[src/rtl/spike_detection_pkg.sv]
// Shared register map, sizing constants and detector state type for the
// spike detection Avalon peripheral.
package spike_detection_pkg;

    localparam int ADDR_W       = 14;
    localparam int DATA_W       = 16;
    localparam int WINDOW_DEPTH = 64;
    localparam int AVG_LEN      = 16;
    localparam int SUM_W        = 20;

    localparam logic [ADDR_W-1:0] ADDR_ID          = 14'd0;
    localparam logic [ADDR_W-1:0] ADDR_CTRL        = 14'd1;
    localparam logic [ADDR_W-1:0] ADDR_STATUS      = 14'd2;
    localparam logic [ADDR_W-1:0] ADDR_IRQ_ACK     = 14'd3;
    localparam logic [ADDR_W-1:0] ADDR_THRESHOLD   = 14'd4;
    localparam logic [ADDR_W-1:0] ADDR_SAMPLE_CNT  = 14'd5;
    localparam logic [ADDR_W-1:0] ADDR_WINDOW_BASE = 14'h1000;

    localparam logic [DATA_W-1:0] ID_VALUE          = 16'h5D1E;
    localparam logic [DATA_W-1:0] DEFAULT_THRESHOLD = 16'h0400;

    typedef enum logic [2:0] {
        ST_IDLE,
        ST_ARMING,
        ST_DETECT,
        ST_CAPTURE,
        ST_READY
    } det_state_t;

endpackage

[src/rtl/spike_detector.sv]
// Sliding-mean spike detector: 16-sample running sum, threshold compare,
// capture FSM and the 64-entry window memory read by the bus decoder.
module spike_detector
    import spike_detection_pkg::*;
#(
    parameter int ERRNO = 0
) (
    input  logic        clk,
    input  logic        rst,
    input  logic        enable,
    input  logic        start,
    input  logic        stop,
    input  logic        ack,
    input  logic [15:0] threshold,
    input  logic [15:0] sample,
    input  logic        sample_valid,
    input  logic [5:0]  win_addr,
    output logic [15:0] win_data,
    output logic        window_ready
);

    localparam logic [4:0] WARM_FULL = 5'(AVG_LEN);
    localparam logic [4:0] WARM_LAST = 5'(AVG_LEN - 1);

    logic [15:0]      hist [AVG_LEN];
    logic [15:0]      mem  [WINDOW_DEPTH];
    logic [SUM_W-1:0] sum;
    logic [4:0]       warm_cnt;
    logic [5:0]       wr_idx;
    det_state_t       state, state_nxt;

    logic             accept;
    logic [SUM_W-1:0] sum_base, sample_ext, oldest_ext;
    logic [4:0]       warm_base;
    logic             warm_done_nxt;
    logic [16:0]      mean17, diff, mag;
    logic             over;
    logic [5:0]       last_idx;
    logic             ack_eff;
    logic             mem_we;
    logic [5:0]       mem_addr;

    // A start in the same cycle as a sample makes that sample the first of a fresh sum.
    assign accept     = sample_valid & enable;
    assign sum_base   = start ? '0 : sum;
    assign sample_ext = {{(SUM_W-16){sample[15]}}, sample};
    assign oldest_ext = start ? '0 : {{(SUM_W-16){hist[AVG_LEN-1][15]}}, hist[AVG_LEN-1]};
    assign warm_base  = start ? '0 : warm_cnt;
    assign warm_done_nxt = (warm_cnt == WARM_FULL) ||
                           (accept && !start && warm_cnt == WARM_LAST);

    // Mean uses the sum before the current sample enters it.
    assign mean17 = {sum[SUM_W-1], sum[SUM_W-1:4]};
    assign diff   = {sample[15], sample} - mean17;
    assign mag    = diff[16] ? (17'd0 - diff) : diff;
    assign over   = (ERRNO == 3) ? (mag >= {1'b0, threshold}) : (mag > {1'b0, threshold});

    assign last_idx = (ERRNO == 2) ? 6'd62 : 6'd63;
    assign ack_eff  = ack && (ERRNO != 1);

    assign mem_we   = accept && ((state == ST_DETECT && over) || state == ST_CAPTURE);
    assign mem_addr = (state == ST_DETECT) ? 6'd0 : wr_idx;

    assign win_data     = mem[win_addr];
    assign window_ready = (state == ST_READY);

    always_ff @(posedge clk or posedge rst) begin
        if (rst) begin
            sum      <= '0;
            warm_cnt <= '0;
            for (int i = 0; i < AVG_LEN; i++) hist[i] <= '0;
        end else begin
            if (start) begin
                sum      <= '0;
                warm_cnt <= '0;
                for (int i = 0; i < AVG_LEN; i++) hist[i] <= '0;
            end
            if (accept) begin
                sum     <= sum_base + sample_ext - oldest_ext;
                hist[0] <= sample;
                for (int i = 1; i < AVG_LEN; i++) hist[i] <= start ? '0 : hist[i-1];
                if (warm_base != WARM_FULL) warm_cnt <= warm_base + 5'd1;
            end
        end
    end

    always_ff @(posedge clk or posedge rst) begin
        if (rst) begin
            state  <= ST_IDLE;
            wr_idx <= '0;
        end else begin
            state <= state_nxt;
            if (mem_we) wr_idx <= (state == ST_DETECT) ? 6'd1 : wr_idx + 6'd1;
        end
    end

    // Window contents are deliberately left without reset.
    always_ff @(posedge clk) begin
        if (mem_we) mem[mem_addr] <= sample;
    end

    always_comb begin
        state_nxt = state;
        unique case (state)
            ST_IDLE:    if (start) state_nxt = ST_ARMING;
            ST_ARMING:  if (stop) state_nxt = ST_IDLE;
                        else if (warm_done_nxt) state_nxt = ST_DETECT;
            ST_DETECT:  if (stop) state_nxt = ST_IDLE;
                        else if (accept && over) state_nxt = ST_CAPTURE;
            ST_CAPTURE: if (stop) state_nxt = ST_IDLE;
                        else if (accept && wr_idx == last_idx) state_nxt = ST_READY;
            ST_READY:   if (ack_eff) begin
                            if (!enable) state_nxt = ST_IDLE;
                            else if (warm_done_nxt) state_nxt = ST_DETECT;
                            else state_nxt = ST_ARMING;
                        end
            default:    state_nxt = ST_IDLE;
        endcase
    end

endmodule

[src/rtl/spike_detection_avalon.sv]
// Avalon-MM register front end for the spike detector. Defining
// SPIKE_DET_SAMPLE_COUNTER_EN adds the SAMPLE_CNT register at address 5.
module spike_detection_avalon
    import spike_detection_pkg::*;
#(
    parameter int ERRNO = 0
) (
    input  logic        avl_clk_i,
    input  logic        avl_reset_i,
    input  logic [13:0] avl_address_i,
    input  logic [3:0]  avl_byteenable_i,
    input  logic        avl_write_i,
    input  logic [15:0] avl_writedata_i,
    input  logic        avl_read_i,
    output logic        avl_readdatavalid_o,
    output logic [15:0] avl_readdata_o,
    output logic        avl_waitrequest_o,
    output logic        avl_irq_o,
    input  logic [15:0] sample_i,
    input  logic        sample_valid_i
);

    logic        ctrl_en;
    logic [15:0] threshold;
    logic        wr_ctrl, enable_eff, start, stop, ack;
    logic [15:0] win_data, rd_mux;
    logic        window_ready;
    logic        unused_byteenable;

    assign unused_byteenable = ^avl_byteenable_i;
    assign avl_waitrequest_o = 1'b0;
    assign avl_irq_o         = window_ready;

    // The bus write wins: the detector sees the enable as it stands after this write.
    assign wr_ctrl    = avl_write_i && avl_address_i == ADDR_CTRL;
    assign enable_eff = wr_ctrl ? avl_writedata_i[0] : ctrl_en;
    assign start      = wr_ctrl && avl_writedata_i[0] && !ctrl_en;
    assign stop       = wr_ctrl && !avl_writedata_i[0];
    assign ack        = avl_write_i && avl_address_i == ADDR_IRQ_ACK;

    spike_detector #(.ERRNO(ERRNO)) u_detector (
        .clk          (avl_clk_i),
        .rst          (avl_reset_i),
        .enable       (enable_eff),
        .start        (start),
        .stop         (stop),
        .ack          (ack),
        .threshold    (threshold),
        .sample       (sample_i),
        .sample_valid (sample_valid_i),
        .win_addr     (avl_address_i[5:0]),
        .win_data     (win_data),
        .window_ready (window_ready)
    );

    always_ff @(posedge avl_clk_i or posedge avl_reset_i) begin
        if (avl_reset_i) begin
            ctrl_en   <= 1'b0;
            threshold <= DEFAULT_THRESHOLD;
        end else if (avl_write_i) begin
            if (avl_address_i == ADDR_CTRL)      ctrl_en   <= avl_writedata_i[0];
            if (avl_address_i == ADDR_THRESHOLD) threshold <= avl_writedata_i;
        end
    end

`ifdef SPIKE_DET_SAMPLE_COUNTER_EN
    logic [15:0] sample_cnt;

    always_ff @(posedge avl_clk_i or posedge avl_reset_i) begin
        if (avl_reset_i) begin
            sample_cnt <= '0;
        end else if (start) begin
            sample_cnt <= sample_valid_i ? 16'd1 : 16'd0;
        end else if (sample_valid_i && enable_eff) begin
            sample_cnt <= sample_cnt + 16'd1;
        end
    end
`endif

    always_comb begin
        rd_mux = '0;
        case (avl_address_i)
            ADDR_ID:        rd_mux = ID_VALUE;
            ADDR_CTRL:      rd_mux = {15'd0, ctrl_en};
            ADDR_STATUS:    rd_mux = {14'd0, window_ready, ctrl_en};
            ADDR_THRESHOLD: rd_mux = threshold;
`ifdef SPIKE_DET_SAMPLE_COUNTER_EN
            ADDR_SAMPLE_CNT: rd_mux = sample_cnt;
`endif
            default: begin
                if (avl_address_i[13:6] == ADDR_WINDOW_BASE[13:6]) rd_mux = win_data;
            end
        endcase
    end

    always_ff @(posedge avl_clk_i or posedge avl_reset_i) begin
        if (avl_reset_i) begin
            avl_readdatavalid_o <= 1'b0;
            avl_readdata_o      <= '0;
        end else begin
            avl_readdatavalid_o <= avl_read_i;
            avl_readdata_o      <= avl_read_i ? rd_mux : 16'd0;
        end
    end

endmodule

[config.mk]
export PLATFORM = asap7
export DESIGN_NAME = spike_detection_avalon
export DESIGN_NICKNAME = d
export VERILOG_FILES = /design/src/rtl/spike_detection_pkg.sv /design/src/rtl/spike_detector.sv /design/src/rtl/spike_detection_avalon.sv
export SDC_FILE = /design/constraint.sdc
export NUM_CORES = 2
export LEC_CHECK = 0
export BUFFER_PORTS_ARGS = -buffer_cell BUFx4_ASAP7_75t_R
export CAP_MARGIN = 20
export CORE_ASPECT_RATIO = 0.8
export CORE_MARGIN = 1.5
export CORE_UTILIZATION = 45
export CORNER = TC
export DETAILED_ROUTE_END_ITERATION = 10
export GPL_TIMING_DRIVEN = 1
export MAX_ROUTING_LAYER = M5
export PLACE_DENSITY = 0.72
export SYNTH_ARGS = -nofsm -noshare
export SYNTH_HDL_FRONTEND = slang
export SYNTH_SLANG_ARGS = --single-unit
[constraint.sdc]
# times in ps, capacitances in fF
create_clock -name avl_clk_i -period 1395 [get_ports avl_clk_i]
set_input_delay 209.25 -clock avl_clk_i [delete_from_list [all_inputs] [get_ports avl_clk_i]]
set_output_delay 209.25 -clock avl_clk_i [all_outputs]
set_load 2 [all_outputs]
# Word-level counts from Yosys, hierarchy flattened
# Memory sizes are Yosys's and may differ from the RTL's.
# Index checks and enable logic that the tools add are counted.
[totals]
input_bits = 55
word_cells = 116
mem_bits_rw = 1024
n_memories = 1
reg_bits = 324
[memory_table]
columns = ["name", "words", "width", "read_ports", "rd_clocked_by_memory_dff", "wr", "line", "source"]
rows = [
  ["u_detector.mem", 64, 16, 1, 0, 1, "spike_detector.sv:26", "logic [15:0] mem [WINDOW_DEPTH];"],
]
[op_classes]
addsub = 6
n_reduce_logical = 22
n_mux = 43
eq_ne = 18
n_lt_le_gt_ge = 1
bitwise = 1
[ops]
columns = ["operator", "count"]
rows = [
  ["256-bit two-way mux", 2],
  ["16-bit two-way mux", 17],
  ["16-bit one-hot mux with 4 select lines", 1],
  ["20-bit two-way mux", 3],
  ["14-bit by 2-bit equality test with 1-bit output, second input constant", 2],
  ["3-bit two-way mux", 9],
  ["20-bit adder", 1],
  ["20-bit subtractor", 1],
  ["17-bit by 16-bit greater-than comparator with 1-bit output", 1],
  ["17-bit two-way mux", 1],
  ["1-bit by 17-bit subtractor with 17-bit output, first input constant", 1],
  ["16-bit by 16-bit subtractor with 17-bit output", 1],
  ["5-bit two-way mux", 3],
  ["3-bit one-hot mux with 5 select lines", 1],
  ["14-bit by 1-bit equality test with 1-bit output, second input constant", 1],
  ["14-bit by 3-bit equality test with 1-bit output, second input constant", 1],
  ["14-bit logical NOT", 1],
  ["6-bit two-way mux", 2],
  ["1-bit logical AND", 11],
  ["8-bit by 7-bit equality test with 1-bit output, second input constant", 1],
  ["6-bit by 1-bit adder with 6-bit output, second input constant", 1],
  ["3-bit by 2-bit equality test with 1-bit output, second input constant", 2],
  ["6-bit equality test, second input constant", 1],
  ["3-bit inequality test, second input constant", 2],
  ["other kinds (18)", 24],
]

# Longest topological paths before layout
[logic_depth]
ltp_word = 12
mapped_depth = 30
ltp_nobuf = 27

# By module
# Synthesis repeated with hierarchy kept, for this count alone.
[hier_totals]
cells_unflattened = 7479
area_unflattened_um2 = 958.664
[by_module_without_submodules]
columns = ["mod", "seq_area_each_um2", "cells_each", "area_per_inst_um2", "n_inst"]
rows = [
  ["spike_detector", 408.532, 7293, 933.120, 1],
  ["spike_detection_avalon", 12.889, 186, 25.544, 1],
]

# Worst setup path before layout
# No wires, ideal clock.
[synth_timing]
path_kind = "input port to flip-flop"
startpoint = "input port avl_address_i[4]"
endpoint = "register u_detector.sum[18]"
stages = 29
setup_slack_ps = 262.4
t_required_ps = 1366.4
arrival_ps = 1104.0
cell_sequence = "BUFx2 OR4x1 OR4x1 OR2x2 OR3x1 OR3x1 BUFx2 BUFx2 AND2x2 FAx1 FAx1 INVx1 FAx1 INVx1 FAx1 MAJx2 OA221x2 OA21x2 OA211x2 AO32x1 OA222x2 MAJx2 MAJx2 MAJx2 MAJx2 MAJx2 MAJx2 XNOR2x2 OAI21x1"
[synth_via]
elab_chain_len = 8
word_cells_on_any_way = 11
cone_classes = "2 x add/sub; 1 x eq/ne; 4 x mux; 1 x bitwise; 3 x reduce/logical"
[synth_rtl]
columns = ["item", "line", "source"]
rows = [
  ["start, declared", "spike_detection_avalon.sv:10", "input logic [13:0] avl_address_i,"],
  ["14-bit by 1-bit equality test with 1-bit output (*)", "spike_detection_avalon.sv:35", "assign wr_ctrl = avl_write_i && avl_address_i == ADDR_CTRL;"],
  ["1-bit logical AND (*)", "spike_detection_avalon.sv:35", ""],
  ["1-bit logical AND (2 in series)", "spike_detection_avalon.sv:37", "assign start = wr_ctrl && avl_writedata_i[0] && !ctrl_en;"],
  ["20-bit two-way mux", "spike_detector.sv:45", "assign sum_base = start ? '0 : sum;"],
  ["20-bit adder", "spike_detector.sv:79", "sum <= sum_base + sample_ext - oldest_ext;"],
  ["20-bit subtractor", "spike_detector.sv:79", ""],
  ["20-bit two-way mux (*)", "spike_detector.sv:78", "if (accept) begin"],
  ["end signal, assigned", "spike_detector.sv:79", ""],
  ["end, declared", "spike_detector.sv:27", "logic [SUM_W-1:0] sum;"],
]
# Every way passes the cells marked *; elsewhere a longest branch is shown, timed or not.
# A chain may end at the register's enable or synchronous reset.

# Worst setup path after layout
[layout_timing]
startpoint = "input port avl_address_i[1]"
endpoint = "register u_detector.sum[18]"
# The elaborated chain is that of the path after synthesis.

==> summary.txt <==
Timing
  • Clock skew: 12.20 ps
  • Post-Route Setup TNS: 0 ps
  • Minimum clock period: 1135 ps
  • Hold Vio Cnt, Final: 0
  • Fin crit share: 81.39%
  • Max_slew headroom: -25.40%
  • Final Setup Violations: 0
  • Final slew viol count: 171
  • Final WS setup: 259.6 ps
  • RSZ-0062 raised after global routing: false
  • Max Freq: 880.8 MHz
  • Actual slew at the worst max-slew pin: 401.3 ps

Yosys
  • Mapped cell area: 974.2 um^2
  • Syn Area/Cell: 0.1317 um^2
  • Sequential-to-total area share from yosys stat: 43.26%
  • Distinct cells, synth: 51
  • Synth Register Bits: 1,348
  • Top_reg_cell synth: DFFHQNx1
  • Synthesis warning total: 1
  • Synthesized instance count: 7,395
  • Synth async-reset ratio: 24.04%

Pwr
  • Cell internal pwr: 1739 uW
  • Combinational share of power: 11.3%
  • Clock power frac: 40.9%
  • Switch share: 24.76%
  • Sequential Power Share: 47.8%
  • Peak VDD IR: 0.001687 V
  • Power Total: 2313 uW
  • Leak: 0.9289 uW
  • P_sw: 572.7 uW
  • PwrDens: 2313 nW/um^2

Floorplan
  • Initial Util: 45.35%
  • Total core area: 2148 um^2
  • Placement Rows: 153
  • Die width: 55.02 um
  • Die Area: 2455 um^2
  • Die H: 44.62 um
  • IO Pins: 74

Global route
  • Vias in the first global route: 56,820
  • Largest net degree at the start of global routing: 153
  • GR Util All Layers: 13.65%
  • Total global routing overflow: 0
  • Global-route wire length before repair: 33.07 mm

Min path
  • Worst Hold End: u_detector.mem[15][0]
  • Min-Delay Path Class: reg2reg
  • Worst hold stages: 1
  • Hold Startpoint: u_detector.mem[15][0]

Outcome
  • Failing checks: slew limit
  • Status: finished, violations left

Placement
  • Port bufs: 68
  • Dpl ws: 171.1 ps
  • Gpl congestion: 0.6346
  • DP HPWL: 13.29 mm

Clock network
  • TritonCTS clock tree: built
  • Clk slew on worst S/H paths: 17 ps
  • Maximum clock path buffer count: 3
  • Inserted Clock Buffers: 67
  • CTS sink cnt: 1,348
  • Post-CTS setup repair buffer count: 0
  • Cts repair resizes: 0
  • Root Driver: BUFx16f
  • Skew-Pair Late Insertion Delay: 99 ps
  • CTS Hold Bufs: 0
  • H-tree levels: 3

Worst setup path
  • WP data arrival: 1204 ps
  • Reg-to-reg startpoint: u_detector.sum[6]
  • Reg2Reg Depth: 22
  • CP required: 1464 ps
  • Critical Path Fanout Max: 59
  • Worst Setup Start Kind: input port
  • Worst R2R Setup Slack: 362 ps
  • CP max-delay cell: FAx1
  • Worst R2R End: u_detector.mem[20][5]
  • Cell mode on critical path: MAJx2
  • Crit-path max cell delay: 64 ps
  • Critical path capture point type: flop
  • Setup CP Type: in2reg

Finish
  • Area delta synth->final: 2.640%
  • Ant diodes: 0
  • Number of fill cells: 10,030
  • Fin util: 46.55%
  • Storage cell area: 421.4 um^2
  • Area of the multi-input gates: 468.4 um^2
  • Final #Nets: 7,321
  • Layout cell share with drive strength beyond 1: 28.50%

Detailed routing
  • WL per Instance: 2.886 um
  • Pre-antenna DRT Iters: 5
  • Vias per cell: 8.505
  • Drt total wl: 22.39 mm
  • Vias: 65,970
  • DRC Markers: 0
  • Post-route ant nets: 0
  • DR iter-0 viols: 2,240

Job
  • Max Cap Violations: 0
==> cell usage after synthesis, types with 69 or more instances <==
cell / number / area, um^2
DFFHQNx1: 1024 / 298.6
AO21x1: 996 / 87.13
NAND2x1: 754 / 65.96
INVx1: 697 / 30.49
BUFx2: 641 / 46.73
OA211x2: 626 / 73.02
OA21x2: 569 / 58.07
NOR2x1: 408 / 35.69
DFFASRHQNx1: 324 / 122.8
AND2x2: 228 / 19.95
AND3x1: 205 / 17.93
OR3x1: 181 / 15.83
AOI21x1: 69 / 8.048
==> metrics by stage <==
stage	hold WS (ps)	instance area, um^2	instances
3_5_place_dp	52.50	963.9	7635
6_report	52.35	999.9	7757
3_3_place_gp	51.86	963.9	7635
5_1_grt	54.13	999.9	7757
2_1_floorplan	50.74	988.4	7718
4_1_cts	52.60	999.9	7757
==> worst max-delay path, delay by kind of cell <==
| kind | cells | cell delay, ps |
|---|---|---|
| and+or+nand+nor | 4 | 133 |
| adders and majority gates | 11 | 391 |
| AOI/OAI and AO/OA | 6 | 179 |
| buffers and inverters | 7 | 230 |
| xor gates and xnor gates | 1 | 28 |
==> layout by cell type (no fill, tap or decap), types with 68 or more instances in the layout <==
cell,Yosys,routed
OA211x2,626,626
AO21x1,996,996
AND3x1,205,205
AND2x2,228,228
INVx1,697,692
DFFASRHQNx1,324,324
OA21x2,569,569
AOI21x1,69,69
NAND2x1,754,754
NOR2x1,408,408
BUFx3,23,68
DFFHQNx1,1024,1024
TIEHIx1,1,324
BUFx4,0,68
OR3x1,181,181
==> worst max path at each step <==
stage                                start            endpoint  depth (start not counted)
after floorplan           avl_address_i[4]  u_detector.sum[18]                         29
after global placement    avl_address_i[4]  u_detector.sum[18]                         29
after detailed placement  avl_address_i[4]  u_detector.sum[18]                         29
after CTS                 avl_address_i[4]  u_detector.sum[18]                         29
after global routing      avl_address_i[4]  u_detector.sum[18]                         29
final                     avl_address_i[1]  u_detector.sum[18]                         29
==> registers in the layout, indices dropped and copies added (netlist names), 3 cells and up <==
register             cells
u_detector.sum          20
u_detector.state         3
avl_readdata_o          16
u_detector.warm_cnt      5
u_detector.wr_idx        6
u_detector.mem        1024
threshold               16
u_detector.hist        256
==> layer usage <==
| metal | vias to the layer above | track usage (%) | wire [um] |
|---|---|---|---|
| M4 | 281 | 3.325 | 3047 |
| M2 | 37020 | 26.63 | 8563 |
| M7 | - | - | 0 |
| M3 | 4379 | 20.13 | 10380 |
| M6 | 0 | - | 0 |
| M5 | 0 | 1.315 | 398 |
| M1 | 24300 | - | - |
==> power by group through the flow <==
| stage | Clock, uW | Sequential [uW] | Combinational, uW |
|---|---|---|---|
| after floorplan | 0 | 1140 | 222 |
| after global placement | 0 | 1140 | 255 |
| after detailed placement | 0 | 1140 | 257 |
| after CTS | 947 | 1110 | 258 |
| after global routing | 980 | 1100 | 271 |
| final | 946 | 1110 | 262 |
==> cell type report <==
class / count / area share (%)
tie cells: 325 / 1.422
multi-input cells: 4651 / 46.84
clock buffers: 101 / 3.340
clock inverters: 21 / 0.2639
flip-flops and latches: 1348 / 42.14
inverters: 697 / 3.074
repair buffers: 153 / 1.567
well taps: 461 / 1.344
==> cells by family (layout without fill, tap and decap cells) <==
logic type | count (synthesis) | after routing | share of synthesized area (%)
compound gates | 2574 | 2574 | 27.80
xor+xnor | 86 | 86 | 1.419
fa+ha+maj | 47 | 47 | 0.8052
buf+inv | 1394 | 972 | 8.653
flops | 1348 | 1348 | 43.26
other cells | 2 | 325 | 0.008979
simple gates | 1944 | 1944 | 18.05
No activity file was read; power rests on OpenSTA's default activity.
